==> config.mk <==
export PLATFORM = asap7
export DESIGN_NAME = redmule_z_drain
export DESIGN_NICKNAME = d
export VERILOG_FILES = /design/src/rtl/redmule_pkg.sv /design/src/rtl/redmule_z_drain_fifo.sv /design/src/rtl/redmule_z_drain.sv
export SDC_FILE = /design/constraint.sdc
export NUM_CORES = 1
export LEC_CHECK = 0
export BUFFER_PORTS_ARGS = -buffer_cell BUFx2_ASAP7_75t_R
export CAP_MARGIN = 20
export CELL_PAD_IN_SITES_DETAIL_PLACEMENT = 0
export CELL_PAD_IN_SITES_GLOBAL_PLACEMENT = 1
export CORE_ASPECT_RATIO = 0.6
export CORE_MARGIN = 0.5
export CORE_UTILIZATION = 51
export CORNER = TC
export CTS_CLUSTER_DIAMETER = 50
export CTS_CLUSTER_SIZE = 30
export DETAILED_ROUTE_END_ITERATION = 16
export HOLD_SLACK_MARGIN = 12.0
export PLACE_DENSITY_LB_ADDON = 0.1
export SETUP_SLACK_MARGIN = 5.0
export SKIP_CTS_REPAIR_TIMING = 1
export SYNTH_ARGS = -nofsm -noshare
export SYNTH_HDL_FRONTEND = slang
export SYNTH_SLANG_ARGS = --single-unit
==> constraint.sdc <==
# times in ps, capacitances in fF
create_clock -name clk_i -period 570 [get_ports clk_i]
set_input_delay 28.5 -clock clk_i [delete_from_list [all_inputs] [get_ports clk_i]]
set_output_delay 28.5 -clock clk_i [all_outputs]
set_load 3 [all_outputs]
==> src/rtl/redmule_pkg.sv <==
// Shared types and constants for the RedMulE Z-buffer writeback path.
package redmule_pkg;

  localparam int unsigned ZBUF_DRAIN_DEPTH     = 3;
  localparam int unsigned ZBUF_DRAIN_WORD_SIZE = 32;
  localparam int unsigned ZBUF_DRAIN_COLS      = 4;

  typedef enum logic [1:0] {
    StIdle,
    StDrain,
    StFlush
  } z_drain_state_e;

  // Default beat layout; users with other geometries pass their own type to the FIFO.
  typedef struct packed {
    logic [ZBUF_DRAIN_COLS*ZBUF_DRAIN_WORD_SIZE-1:0] data;
    logic                                            last;
  } z_beat_t;

endpackage

==> src/rtl/redmule_z_drain_fifo.sv <==
// Small register FIFO with push/pop/count and synchronous clear.
module redmule_z_drain_fifo
  import redmule_pkg::*;
#(
  parameter int unsigned Depth  = ZBUF_DRAIN_DEPTH,
  parameter type         beat_t = z_beat_t,
  localparam int unsigned CntW  = $clog2(Depth + 1),
  localparam int unsigned PtrW  = $clog2(Depth)
) (
  input  logic            clk_i,
  input  logic            rst_ni,
  input  logic            clear_i,
  input  logic            push_i,
  input  beat_t           data_i,
  input  logic            pop_i,
  output beat_t           data_o,
  output logic [CntW-1:0] cnt_o,
  output logic            empty_o
);

  beat_t           mem_q [Depth];
  logic [PtrW-1:0] wr_ptr_q, rd_ptr_q;
  logic [CntW-1:0] cnt_q;
  logic            full;

  // Pointers wrap explicitly since Depth need not be a power of two.
  function automatic logic [PtrW-1:0] ptr_inc(input logic [PtrW-1:0] p);
    return (p == PtrW'(Depth - 1)) ? '0 : p + PtrW'(1);
  endfunction

  assign full    = (cnt_q == CntW'(Depth));
  assign empty_o = (cnt_q == '0);
  assign cnt_o   = cnt_q;
  assign data_o  = mem_q[rd_ptr_q];

  // Storage, pointers and occupancy.
  always_ff @(posedge clk_i or negedge rst_ni) begin
    if (!rst_ni) begin
      for (int i = 0; i < Depth; i++) mem_q[i] <= '0;
      wr_ptr_q <= '0;
      rd_ptr_q <= '0;
      cnt_q    <= '0;
    end else if (clear_i) begin
      wr_ptr_q <= '0;
      rd_ptr_q <= '0;
      cnt_q    <= '0;
    end else begin
      if (push_i) begin
        mem_q[wr_ptr_q] <= data_i;
        wr_ptr_q        <= ptr_inc(wr_ptr_q);
      end
      if (pop_i) rd_ptr_q <= ptr_inc(rd_ptr_q);
      cnt_q <= cnt_q + CntW'(push_i) - CntW'(pop_i);
    end
  end

  overflow_a : assert property (@(posedge clk_i) disable iff (!rst_ni || clear_i)
    (push_i && full) |-> pop_i);
  underflow_a : assert property (@(posedge clk_i) disable iff (!rst_ni || clear_i)
    pop_i |-> !empty_o);

endmodule

==> src/rtl/redmule_z_drain.sv <==
// Drains a completed Z tile row by row onto a valid/ready stream with column strobes.
module redmule_z_drain
  import redmule_pkg::*;
#(
  parameter int unsigned WORD_SIZE = 32,
  parameter int unsigned ROWS      = 4,
  parameter int unsigned COLS      = 4,
  localparam int unsigned RowW     = $clog2(ROWS + 1),
  localparam int unsigned ColW     = $clog2(COLS + 1),
  localparam int unsigned AddrW    = $clog2(ROWS),
  localparam int unsigned BeatW    = COLS * WORD_SIZE,
  localparam int unsigned StrbW    = BeatW / 8
) (
  input  logic             clk_i,
  input  logic             rst_ni,
  input  logic             clear_i,
  input  logic             start_i,
  input  logic [RowW-1:0]  rows_i,
  input  logic [ColW-1:0]  cols_i,
  output logic             row_read_en_o,
  output logic [AddrW-1:0] row_read_addr_o,
  input  logic [BeatW-1:0] row_rdata_i,
  output logic [BeatW-1:0] data_o,
  output logic [StrbW-1:0] strb_o,
  output logic             last_o,
  output logic             valid_o,
  input  logic             ready_i,
  output logic             busy_o,
  output logic             done_o
);

  localparam int unsigned FifoCntW = $clog2(ZBUF_DRAIN_DEPTH + 1);

  typedef struct packed {
    logic [BeatW-1:0] data;
    logic             last;
  } beat_t;

  z_drain_state_e    state_q, state_d;
  logic [RowW-1:0]   rd_cnt_q, rd_cnt_d;
  logic [RowW-1:0]   rows_q, rows_d;
  logic [ColW-1:0]   cols_q, cols_d;
  logic              inflight_q, inflight_d;
  logic              inflight_last_q, inflight_last_d;
  logic              done_q, done_d;

  logic              push, pop, fifo_empty;
  beat_t             fifo_in, fifo_out;
  logic [FifoCntW-1:0] fifo_cnt, fifo_cnt_next;
  logic [FifoCntW:0] credit_used;

  // Rows in the FIFO plus the row in flight must never exceed the FIFO depth.
  assign credit_used   = (FifoCntW+1)'(fifo_cnt) + (FifoCntW+1)'(inflight_q);
  assign row_read_en_o = (state_q == StDrain) && (rd_cnt_q < rows_q) &&
                         (credit_used < (FifoCntW+1)'(ZBUF_DRAIN_DEPTH));
  assign row_read_addr_o = rd_cnt_q[AddrW-1:0];

  assign push          = inflight_q && !clear_i;
  assign fifo_in       = '{data: row_rdata_i, last: inflight_last_q};
  assign valid_o       = !fifo_empty;
  assign pop           = valid_o && ready_i;
  assign fifo_cnt_next = fifo_cnt + FifoCntW'(push) - FifoCntW'(pop);

  assign data_o = fifo_out.data;
  assign last_o = fifo_out.last;
  assign busy_o = (state_q != StIdle);
  assign done_o = done_q;

  redmule_z_drain_fifo #(
    .Depth  (ZBUF_DRAIN_DEPTH),
    .beat_t (beat_t)
  ) u_fifo (
    .clk_i   (clk_i),
    .rst_ni  (rst_ni),
    .clear_i (clear_i),
    .push_i  (push),
    .data_i  (fifo_in),
    .pop_i   (pop),
    .data_o  (fifo_out),
    .cnt_o   (fifo_cnt),
    .empty_o (fifo_empty)
  );

  // Byte strobes enable only the valid columns; data is never masked.
  always_comb begin
    strb_o = '0;
    for (int c = 0; c < COLS; c++) begin
      strb_o[c*WORD_SIZE/8 +: WORD_SIZE/8] = (c < int'(cols_q)) ? '1 : '0;
    end
  end

  // Next state, read counter and tile-parameter latching; clear overrides everything.
  always_comb begin
    state_d         = state_q;
    rd_cnt_d        = rd_cnt_q;
    rows_d          = rows_q;
    cols_d          = cols_q;
    done_d          = 1'b0;
    inflight_d      = row_read_en_o;
    inflight_last_d = inflight_last_q;

    if (row_read_en_o) begin
      rd_cnt_d        = rd_cnt_q + RowW'(1);
      inflight_last_d = ((rd_cnt_q + RowW'(1)) == rows_q);
    end

    unique case (state_q)
      StIdle: begin
        if (start_i) begin
          state_d  = StDrain;
          rows_d   = rows_i;
          cols_d   = cols_i;
          rd_cnt_d = '0;
        end
      end
      StDrain, StFlush: begin
        // Look one edge ahead so done lands right after the last beat is taken.
        if ((rd_cnt_d == rows_q) && !inflight_d && (fifo_cnt_next == '0)) begin
          state_d = StIdle;
          done_d  = 1'b1;
        end else if (rd_cnt_d == rows_q) begin
          state_d = StFlush;
        end
      end
      default: state_d = StIdle;
    endcase

    if (clear_i) begin
      state_d         = StIdle;
      rd_cnt_d        = '0;
      inflight_d      = 1'b0;
      inflight_last_d = 1'b0;
      done_d          = 1'b0;
    end
  end

  // State registers.
  always_ff @(posedge clk_i or negedge rst_ni) begin
    if (!rst_ni) begin
      state_q         <= StIdle;
      rd_cnt_q        <= '0;
      rows_q          <= '0;
      cols_q          <= '0;
      inflight_q      <= 1'b0;
      inflight_last_q <= 1'b0;
      done_q          <= 1'b0;
    end else begin
      state_q         <= state_d;
      rd_cnt_q        <= rd_cnt_d;
      rows_q          <= rows_d;
      cols_q          <= cols_d;
      inflight_q      <= inflight_d;
      inflight_last_q <= inflight_last_d;
      done_q          <= done_d;
    end
  end

endmodule

==> results of run 1 <==
==> final cells by class <==
cell class | instances | area (sq um)
Clock inverter | 1 | 0.350
Timing Repair Buffer | 865 | 65.3
Clock buffer | 17 | 5.02
Sequential cell | 407 | 154
Tie cell | 407 | 17.8
Multi-Input combinational cell | 1349 | 123
Inverter | 66 | 3.05
Fill cell | 3009 | 193
Tap cell | 171 | 4.99
==> cells by family after synthesis <==
logic type,count (synthesis),synth area share (%)
AND/OR/NAND/NOR,707,21.2
buffers and inverters,241,5.41
XOR/XNOR,3,0.164
adder cells (fa/ha/maj),1,0.0447
AO/OA/AOI/OAI,638,20.6
other,1,0.0149
flip-flops,407,52.5
==> cell usage in the layout (no fill, tap or decap), types with 14 or more instances in the layout <==
master         n
BUFx2        835
AO21x1       479
DFFASRHQNx1  407
TIEHIx1      407
NOR2x1       356
AND2x2       135
NAND2x1       96
OR3x1         89
OAI21x1       88
INVx1         61
AO32x1        44
BUFx16f       14
==> sequential cells by signal, summed over array words and instances, names as in the netlist <==
name and cells:
cols_q 3, done_o 1, inflight_last_q 1, inflight_q 1, rd_cnt_q 3, rows_q 3
state_q 2, u_fifo.cnt_o 2, u_fifo.mem_q 387, u_fifo.rd_ptr_q 2, u_fifo.wr_ptr_q 2
==> layer usage <==
metal,vias to the layer above,routed length [um],track usage [%]
M7,-,0,0
M6,0,0,0
M5,0,238,3.47
M4,295,582,2.04
M3,1434,3470,23.4
M2,12548,2420,28.8
M1,8431,-,-
==> worst max-delay path by stage <==
stage / endpoint / slack, ps / cells after the start
after floorplan: state_q[1] / 267 / 8
after global placement: data_o[83] / 205 / 5
after detailed placement: u_fifo.mem_q[57] / 201 / 5
after CTS: data_o[108] / 109 / 5
after global routing: data_o[74] / 85 / 5
final: data_o[108] / 102 / 5
==> through the flow <==
step	utilization (%)	power (W)	instance area, sq um	hold slack, ps
after global routing	66.0	0.00313	374	-40.0
after floorplan	-	0.00218	311	7.34
after detailed placement	57.9	0.00245	328	46.3
final	66.0	0.00303	374	-40.6
after CTS	58.9	0.00290	334	-52.2
after global placement	57.9	0.00244	328	48.9
==> critical path, stage by stage, from the launching register on <==
cell and delay [ps]:
DFFASRHQNx1 76, INVx4 76, BUFx10 71, OR3x1 35, OAI21x1 13, BUFx2 30
==> power breakdown <==
| group | switching (W) | leakage [nW] | total [W] | internal [W] |
|---|---|---|---|---|
| combinational | 0.000559 | 186 | 0.00128 | 0.000716 |
| sequential | 0.000186 | 75.0 | 0.00130 | 0.00112 |
| clock | 0.000267 | 8.14 | 0.000457 | 0.000191 |
==> results.md, run 1 <==
- Synth area leader: DFFASRHQNx1
- Routed WL: 6700 um
- Clock-pin slew of the registers on the worst-case setup and hold paths: 26 ps
- Buffers on Ports: a little under 300
- Clk root buf: BUFx8
- HP Class: input port to flop
- CP required: 542 ps
- Pleak: 269 nW
- RR Startpoint: inflight_q
- Reg2reg path depth: 6
- Crit path DAT: 439 ps
- Final WS setup: about 100 ps
- Most frequent cell after synthesis: AO21x1
- # rows: slightly below 70
- DRT iter0 DRCs: 490
- Hold Path Origin: row_rdata_i[122]
- Final Hold Fails: 53
- Failing checks: hold timing, slew limit
- Die footprint: 626 sq um
- Die Height: 19.6 um
- Max Cap Viol: 0
- Maximum vdd ir drop: ~0.0031 V
- Syn_area_per_cell: ~0.15 sq um
- Final worst-path cycle share: between 80 and 90%
- Sequential area share after synthesis: between 50% and 60%
- Asr flop ratio synth: 100%
- Pre-CTS setup slack: between 200 and 250 ps
- Global route overflow: 0
- Worst hold path depth: 2
- Largest net degree at the start of global routing: roughly 140
- Area growth from synthesis to layout: 27.4%
- Num ports: a little under 300
- Library cells used by synthesis: 34
- Ys flop type: DFFASRHQNx1
- Final critical-path required period: 468 ps
- Non-filler instance count after layout: between 3000 and 4000
- Post-synth top cells: AO21x1, DFFASRHQNx1, NOR2x1, BUFx2, AND2x2
- Fin Setup TNS: 0 ps
- Vias in the first global route: roughly 19000
- Share of the synthesized area in the top cell type: 52.5%
- R2R Setup Slk: 177 ps
- PD cells: 8110 nW/um^2
- Yosys reg bits: about 400
- Fin Hold WS: -40.6 ps
- Dpl hpwl: between 3000 and 4000 um
- H-tree Lvls: 1
- Fin Clk Skew: 7.88 ps
- Antenna cells: 0
- CTS tree: done
- Crit path kind: flop to primary output
- Unrepaired setup endpoints after global routing: false
- Area of the mapped netlist: 294 sq um
- Share of cells above drive strength 1: about 34%
- Relative slew slack: -3.59%
- Final setup fails: 0
- Final GP Congestion: between 0.5 and 0.6
- Worst-path fanout max: around 90
- First-pass GRT wire length: ~9700 um
- Initial DRT Pass Iterations: 4
- R2R Path End: u_fifo.mem_q[369]
- Total GRT Usage: about an eighth
- Core Area: about 570 sq um
- Max-slew violation count: 27
- Synth Warn #: 1
- Die Wd: between 30 and 40 um
- Detail-routed via count per cell: 6.92
- Worst-margin pin slew: approximately 330 ps
- Nets: 3252
- Crit path launch type: flop
- Routed vias: about 23000
- DRC Markers: 0
- Status: finished with violations
- Initial core utilization: roughly half
- Placed insts: 2716
- Worst setup path start: u_fifo.rd_ptr_q[0]
- CTS buffer count: 17
- Crit path capture type: primary output
- Post-DRT Antenna Nets: 0
- WHS Endpoint: u_fifo.mem_q[252]
- CTS Buffer Depth: 3
- Clock sinks: 407
- Clk Latency, worst-skew pair: around 87 ps
- Synth Instances: 1998
- Mean routed wirelength per cell: between 2 and 2.5 um
- Synth area leaders: DFFASRHQNx1, AO21x1, NOR2x1
- Fmax: approximately 2100 MHz
No activity file was read; power rests on OpenSTA's default activity.
==> inputs of run 2 (changes only) <==
--- a/config.mk
+++ b/config.mk
@@ -11,7 +11,7 @@
 export CELL_PAD_IN_SITES_GLOBAL_PLACEMENT = 1
 export CORE_ASPECT_RATIO = 0.6
 export CORE_MARGIN = 0.5
-export CORE_UTILIZATION = 51
+export CORE_UTILIZATION = 48
 export CORNER = TC
 export CTS_CLUSTER_DIAMETER = 50
 export CTS_CLUSTER_SIZE = 30
==> constraint.sdc (replaced) <==
# times in ps, capacitances in fF
create_clock -name clk_i -period 450 [get_ports clk_i]
set_input_delay 22.5 -clock clk_i [delete_from_list [all_inputs] [get_ports clk_i]]
set_output_delay 22.5 -clock clk_i [all_outputs]
set_load 3 [all_outputs]
==> results.md, run 2 (synthesis gave the netlist of run 1 again) <==
- Routed vias: 22968 (was 22708)
- Buf/Inv on CP: 3 (unchanged)
- Buffers on Ports: 289 (unchanged)
- Core Util, Final: 62.3% (was 66.0%)
- Final GP Congestion: 0.570 (was 0.577)
- Wire length on M3: 3510 um (was 3470 um)
- Final critical-path required period: between 400 and 500 ps
- Antenna cells: 0 (unchanged)
- Slowest stage delay, CP: 73 ps (was 76 ps)
- M2 WL: 2490 um (was 2420 um)
- Clk Latency, worst-skew pair: 88 ps (was 87 ps)
- Relative slew slack: 11.9% (was -3.59%)
- Detail-routed via count per cell: 6.97 (was 6.92)
- Critical path's slowest cell: DFFASRHQNx1 (unchanged)
- Max-slew violation count: 0 (was 27)
- Total GRT Usage: 11.6% (was 11.7%)
- Crit path kind: flop to primary output (unchanged)
- Worst hold path depth: 2 (unchanged)
- R2R Setup Slk: 59 ps (was 177 ps)
- Int Pwr: 0.00256 W (was 0.00202 W)
- Sequential Power Share: 43.0% (was 42.9%)
- HP Class: input port to flop (unchanged)
- Die Wd: 32.9 um (was 32.0 um)
- Commonest non-fill, non-tap cell in the layout: BUFx2 (unchanged)
- PD cells: 10200 nW/um^2 (was 8110 nW/um^2)
- Status: finished with violations (unchanged)
- Post-DRT Antenna Nets: 0 (unchanged)
- Sw frac: 33.3% (about the same)
- Worst-margin pin slew: 282 ps (was 331 ps)
- CTS Buffer Depth: 3 (unchanged)
- Final Cell Area: 375 sq um (was 374 sq um)
- Crit path launch type: flop (unchanged)
- Dpl hpwl: 4090 um (was 3970 um)
- CTS buffer count: 17 (unchanged)
- Initial DRT Pass Iterations: 3 (was 4)
- Pleak: 270 nW (was 269 nW)
- # rows: 70 (was 68)
- Clock-pin slew of the registers on the worst-case setup and hold paths: 19 ps (was 26 ps)
- Crit path DAT: 409 ps (was 439 ps)
- Reg with most FFs: u_fifo.mem_q (unchanged)
- RR Startpoint: inflight_q (unchanged)
- Initial core utilization: 48.8% (was 51.8%)
- Worst-path fanout max: 64 (was 91)
- CP required: 428 ps (was 542 ps)
- R2R Path End: u_fifo.mem_q[374] (was u_fifo.mem_q[369])
- NetSw: 0.00128 W (was 0.00101 W)
- Clk root buf: BUFx8 (unchanged)
- Gate power share: 41.9% (was 42.0%)
- Maximum vdd ir drop: 0.00428 V (was 0.00314 V)
- Fin Setup TNS: 0 ps (unchanged)
- Final Hold Fails: 85 (was 53)
- Share of cells above drive strength 1: 34.0% (was 33.9%)
- First-pass GRT wire length: 10000 um (was 9720 um)
- Num ports: 290 (unchanged)
- WHS Endpoint: u_fifo.mem_q[153] (was u_fifo.mem_q[252])
- Fmax: approximately 2300 MHz
- Final setup fails: 0 (unchanged)
- Crit path capture type: primary output (unchanged)
- Largest net degree at the start of global routing: 134 (was 135)
- Failing checks: hold timing (was hold timing, slew limit)
- Detail Route M4 WL: 613 um (was 582 um)
- Unrepaired setup endpoints after global routing: false (unchanged)
- Final worst-path cycle share: 96.0%
- CTS tree: done (unchanged)
- Clock sinks: 407 (unchanged)
- Reg2reg path depth: 6 (unchanged)
- DP Area: 329 sq um (was 328 sq um)
- Area growth from synthesis to layout: 27.7% (was 27.4%)
- CP Cell Sequence: INVx4 -> BUFx6f -> OAI21x1 -> BUFx2 (was INVx4 -> BUFx10 -> OR3x1 -> OAI21x1 -> BUFx2)
- DRC Markers: 0 (unchanged)
- Fin Hold WS: -42.1 ps (was -40.6 ps)
- Nets: 3259 (was 3252)
- Fillers: 3228 (was 3009)
- Die Height: 20.2 um (was 19.6 um)
- Global route overflow: 0 (unchanged)
- Core Area: 602 sq um (was 567 sq um)
- Routed WL: 6860 um (was 6700 um)
- Max Cap Viol: 0 (unchanged)
- Fin Clk Skew: 8.44 ps (was 7.88 ps)
- DRT iter0 DRCs: 517 (was 490)
- Crit-path leading delay family: buffers and inverters (unchanged)
- H-tree Lvls: 1 (unchanged)
- Hold Path Origin: row_rdata_i[23] (was row_rdata_i[122])
- Die footprint: 664 sq um (was 626 sq um)
- Clock Power Share: 15.1% (about the same)
- Most frequent cells in the layout: BUFx2, AO21x1, DFFASRHQNx1, TIEHIx1, NOR2x1 (unchanged)
- Vias in the first global route: 18814 (was 18647)
- Mean routed wirelength per cell: 2.08 um (was 2.04 um)
- Largest register FFs: 387 (unchanged)
[run 2: routing by layer]
| metal | GRT usage [%] | part of all wire, % |
|---|---|---|
| M2 | 28.6 | 36 |
| M3 | 23.0 | 51 |
| M4 | 2.00 | 8.9 |
| M5 | 3.39 | 3.5 |
| M6 | 0 | 0 |
| M7 | 0 | 0 |
[run 2: worst max path at each step]
stage / endpoint / depth (start not counted) / startpoint
floorplan: state_q[1] / 8 / state_q[0]
global placement: u_fifo.mem_q[81] / 5 / inflight_q
detailed placement: u_fifo.mem_q[81] / 5 / inflight_q
CTS: last_o / 4 / u_fifo.rd_ptr_q[1]
global route: data_o[74] / 5 / u_fifo.rd_ptr_q[0]
finish: data_o[116] / 4 / u_fifo.rd_ptr_q[1]
[run 2: power by group through the flow]
stage	clock network, W	logic, W	registers [W]
6_report	0.000579	0.00161	0.00165
5_1_grt	0.000618	0.00168	0.00167
4_1_cts	0.000589	0.00144	0.00165
3_5_place_dp	0	0.00143	0.00168
3_3_place_gp	0	0.00142	0.00167
2_1_floorplan	0	0.00112	0.00165
[run 2: area by class of cell]
type                            instances  area [sq um]  share of cell area (%)
Timing Repair Buffer                  872          66.0                    17.6
Tap cell                              176          5.13                    1.37
Sequential cell                       407           154                    41.1
Clock inverter                          1         0.350                  0.0933
Tie cell                              407          17.8                    4.75
Clock buffer                           17          5.02                    1.34
Inverter                               66          3.05                   0.812
Multi-Input combinational cell       1349           123                    32.9
[run 2: metrics by stage]
step | instances | hold WS [ps] | power (W) | setup slack [ps]
final | 3295 | -42.1 | 0.00384 | 18.1
after floorplan | 2404 | 1.34 | 0.00277 | 147
after global placement | 2726 | 31.7 | 0.00310 | 134
after CTS | 2744 | -68.5 | 0.00368 | 30.7
after detailed placement | 2726 | 33.3 | 0.00311 | 124
after global routing | 3295 | -49.9 | 0.00396 | 13.5
==> inputs of run 3 (changes only) <==
--- a/config.mk
+++ b/config.mk
@@ -5,18 +5,17 @@
 export SDC_FILE = /design/constraint.sdc
 export NUM_CORES = 1
 export LEC_CHECK = 0
+export ABC_AREA = 1
 export BUFFER_PORTS_ARGS = -buffer_cell BUFx2_ASAP7_75t_R
 export CAP_MARGIN = 20
 export CELL_PAD_IN_SITES_DETAIL_PLACEMENT = 0
 export CELL_PAD_IN_SITES_GLOBAL_PLACEMENT = 1
 export CORE_ASPECT_RATIO = 0.6
-export CORE_MARGIN = 0.5
 export CORE_UTILIZATION = 48
 export CORNER = TC
 export CTS_CLUSTER_DIAMETER = 50
 export CTS_CLUSTER_SIZE = 30
 export DETAILED_ROUTE_END_ITERATION = 16
-export HOLD_SLACK_MARGIN = 12.0
 export PLACE_DENSITY_LB_ADDON = 0.1
 export SETUP_SLACK_MARGIN = 5.0
 export SKIP_CTS_REPAIR_TIMING = 1
==> results.md, run 3 <==
- Status: finished with violations (unchanged)
- Failing checks: slew limit, setup timing (was hold timing)
- Fin Hold WS: 3.32 ps (was -42.1 ps)
- Detail-routed via count per cell: 6.77 (was 6.97)
- Placed insts: 2747 (was 2726)
- H-tree Lvls: 1 (unchanged)
- Slowest stage delay, CP: 95 ps (was 73 ps)
- Compound-gate portion of the synthesized area: 17.9% (was 20.6%)
- Synth Instances: 2000 (was 1998)
- Global route overflow: 0 (unchanged)
- Syn_area_per_cell: 0.147 sq um (about the same)
- Clock-pin slew of the registers on the worst-case setup and hold paths: 25 ps (was 19 ps)
- PD cells: 10700 nW/um^2 (was 10200 nW/um^2)
- Max Cap Viol: 0 (unchanged)
- Post-synth top cells: DFFASRHQNx1, NOR2x1, AO21x1, NAND2x1, INVx1 (was AO21x1, DFFASRHQNx1, NOR2x1, BUFx2, AND2x2)
- Clock sinks: 407 (unchanged)
- Largest family of logic cells by synthesized area: simple AND/OR/NAND/NOR gates (unchanged)
- Unrepaired setup endpoints after global routing: false (unchanged)
- Maximum vdd ir drop: 0.00429 V (was 0.00428 V)
- Most frequent cell after synthesis: DFFASRHQNx1 (was AO21x1)
- Synth area leader: DFFASRHQNx1 (unchanged)
- Die Height: 21.2 um (was 20.2 um)
- Reg with most FFs: u_fifo.mem_q (unchanged)
- Num ports: 290 (unchanged)
- Non-filler instance count after layout: 3317 (was 3295)
- Share of the synthesized area in the top cell type: 52.6% (was 52.5%)
- HP Class: input port to flop (unchanged)
- Fin Clk Skew: 7.45 ps (was 8.44 ps)
- Yosys reg bits: 407 (unchanged)
- DRC Markers: 0 (unchanged)
- Area share of fa/ha/maj cells after synthesis: 0% (was 0.0447%)
- Clk Latency, worst-skew pair: 88 ps (about the same)
- Final GP Congestion: 0.573 (was 0.570)
- Sequential area share after synthesis: 52.6% (was 52.5%)
- Crit path capture type: primary output (unchanged)
- Final critical-path required period: 595 ps (was 432 ps)
- Buffers on Ports: 289 (unchanged)
- Fmax: 1680 MHz (was 2320 MHz)
- Area of the mapped netlist: 294 sq um (about the same)
- DP Area: 328 sq um (was 329 sq um)
- Antenna cells: 0 (unchanged)
- Final Hold Fails: 0 (was 85)
- Crit path DAT: 573 ps (was 409 ps)
- Crit-path leading delay family: simple AND/OR/NAND/NOR gates (was buffers and inverters)
- Nets: 3281 (was 3259)
- Critical path's slowest cell: NAND2x1 (was DFFASRHQNx1)
- Asr flop ratio synth: 100% (unchanged)
- First-pass GRT wire length: 10000 um (about the same)
- Die footprint: 718 sq um (was 664 sq um)
- Commonest non-fill, non-tap cell in the layout: BUFx2 (unchanged)
- Largest register FFs: 387 (unchanged)
- Routed WL: 6840 um (was 6860 um)
- Simple logic cell fraction of the synthesized area: 21.6% (was 21.2%)
- Ys flop type: DFFASRHQNx1 (unchanged)
- Buf/Inv on CP: 2 (was 3)
- Synth area leaders: DFFASRHQNx1, NOR2x1, AO21x1 (was DFFASRHQNx1, AO21x1, NOR2x1)
- Synth Warn #: 1 (unchanged)
- Post-DRT Antenna Nets: 0 (unchanged)
- Largest net degree at the start of global routing: 133 (was 134)
- Max-slew violation count: 76 (was 0)
- Die Wd: 33.9 um (was 32.9 um)
- Routed vias: 22457 (was 22968)
- Final setup fails: 75 (was 0)
- Library cells used by synthesis: 36 (was 34)
- CTS tree: done (unchanged)
- Final WS setup: -145 ps (was 18.1 ps)
- CP required: 428 ps (about the same)
- Most frequent cells in the layout: BUFx2, DFFASRHQNx1, TIEHIx1 (was BUFx2, AO21x1, DFFASRHQNx1, TIEHIx1, NOR2x1)
- Area growth from synthesis to layout: 27.4% (was 27.7%)
- Vias in the first global route: 18496 (was 18814)
- Core Area: 602 sq um (unchanged)
- Total GRT Usage: 10.6% (was 11.6%)
- # rows: 70 (unchanged)
- Crit path kind: flop to primary output (unchanged)
- CTS Buffer Depth: 3 (unchanged)
- Initial DRT Pass Iterations: 3 (unchanged)
- Design Power: 0.00399 W (was 0.00384 W)
- Final Cell Area: 374 sq um (was 375 sq um)
- Final worst-path cycle share: 132% (was 96.0%)
- Post-synthesis xor/xnor area fraction: 0.442% (was 0.164%)
- Crit path launch type: flop (unchanged)
- DRT iter0 DRCs: 505 (was 517)
- Mean routed wirelength per cell: 2.06 um (was 2.08 um)
- Initial core utilization: 48.8% (about the same)
- Clk root buf: BUFx8 (unchanged)
- CP Cell Sequence: BUFx10 -> NAND2x1 -> AO32x1 -> BUFx2 (was INVx4 -> BUFx6f -> OAI21x1 -> BUFx2)
- Relative slew slack: -107% (was 11.9%)
- Worst-margin pin slew: 661 ps (was 282 ps)
- Dpl hpwl: 4130 um (was 4090 um)
- Pleak: 271 nW (was 270 nW)
- CTS buffer count: 17 (unchanged)
- Worst-path fanout max: 130 (was 64)
- Share of cells above drive strength 1: 29.7% (was 34.0%)
[run 3: path summary, 6_finish.rpt]
check | startpoint | to | slack (ps) | cells after the start
max in group asynchronous | rst_ni | u_fifo.cnt_o[0] | 350 | 5
hold reg to reg | state_q[0] | state_q[0] | 64 | 1
setup / recovery | u_fifo.rd_ptr_q[0] | data_o[11] | -145 | 4
min in group asynchronous | rst_ni | u_fifo.mem_q[61] | 13 | 5
setup reg to reg | inflight_q | u_fifo.mem_q[99] | 78 | 6
hold / removal | row_rdata_i[94] | u_fifo.mem_q[224] | 3 | 5
[run 3: power breakdown]
group	switching (W)	internal [W]
registers	0.000244	0.00139
clock network	0.000337	0.000242
logic	0.000886	0.000895
[run 3: through the flow]
step | setup WS (ps) | setup TNS (ps) | util [%]
floorplan | 170 | 0 | -
global placement | 126 | 0 | 54.5
detailed placement | 119 | 0 | 54.5
CTS | 21.8 | 0 | 55.4
global route | 10.1 | 0 | 62.1
finish | -145 | -7706 | 62.1
[run 3: kinds of logic (layout without fill, tap and decap cells)]
group,after synthesis,in the layout
simple gates,710,710
xor+xnor,8,8
buf+inv,323,1058
other cells,1,407
flops,407,407
compound gates,551,551
[run 3: layer usage]
layer / global-route usage (%) / vias to the layer above / routed length (um)
M1: - / 8388 / -
M2: 26.5 / 12455 / 2550
M3: 20.3 / 1382 / 3390
M4: 2.41 / 232 / 658
M5: 3.07 / 0 / 243
M6: 0 / 0 / 0
M7: 0 / - / 0
[run 3: area by class of cell]
cell class / instances / area [sq um]
Timing Repair Buffer: 883 / 66.8
Clock buffer: 17 / 5.02
Fill cell: 3270 / 228
Inverter: 157 / 7.22
Sequential cell: 407 / 154
Multi-Input combinational cell: 1269 / 117
Clock inverter: 1 / 0.350
Tap cell: 176 / 5.13
Tie cell: 407 / 17.8
[run 3: tightest hold or removal path: cells and delay by family]
family                 cells  cell delay, ps
AOI/OAI and AO/OA          1              20
buffers and inverters      4              69
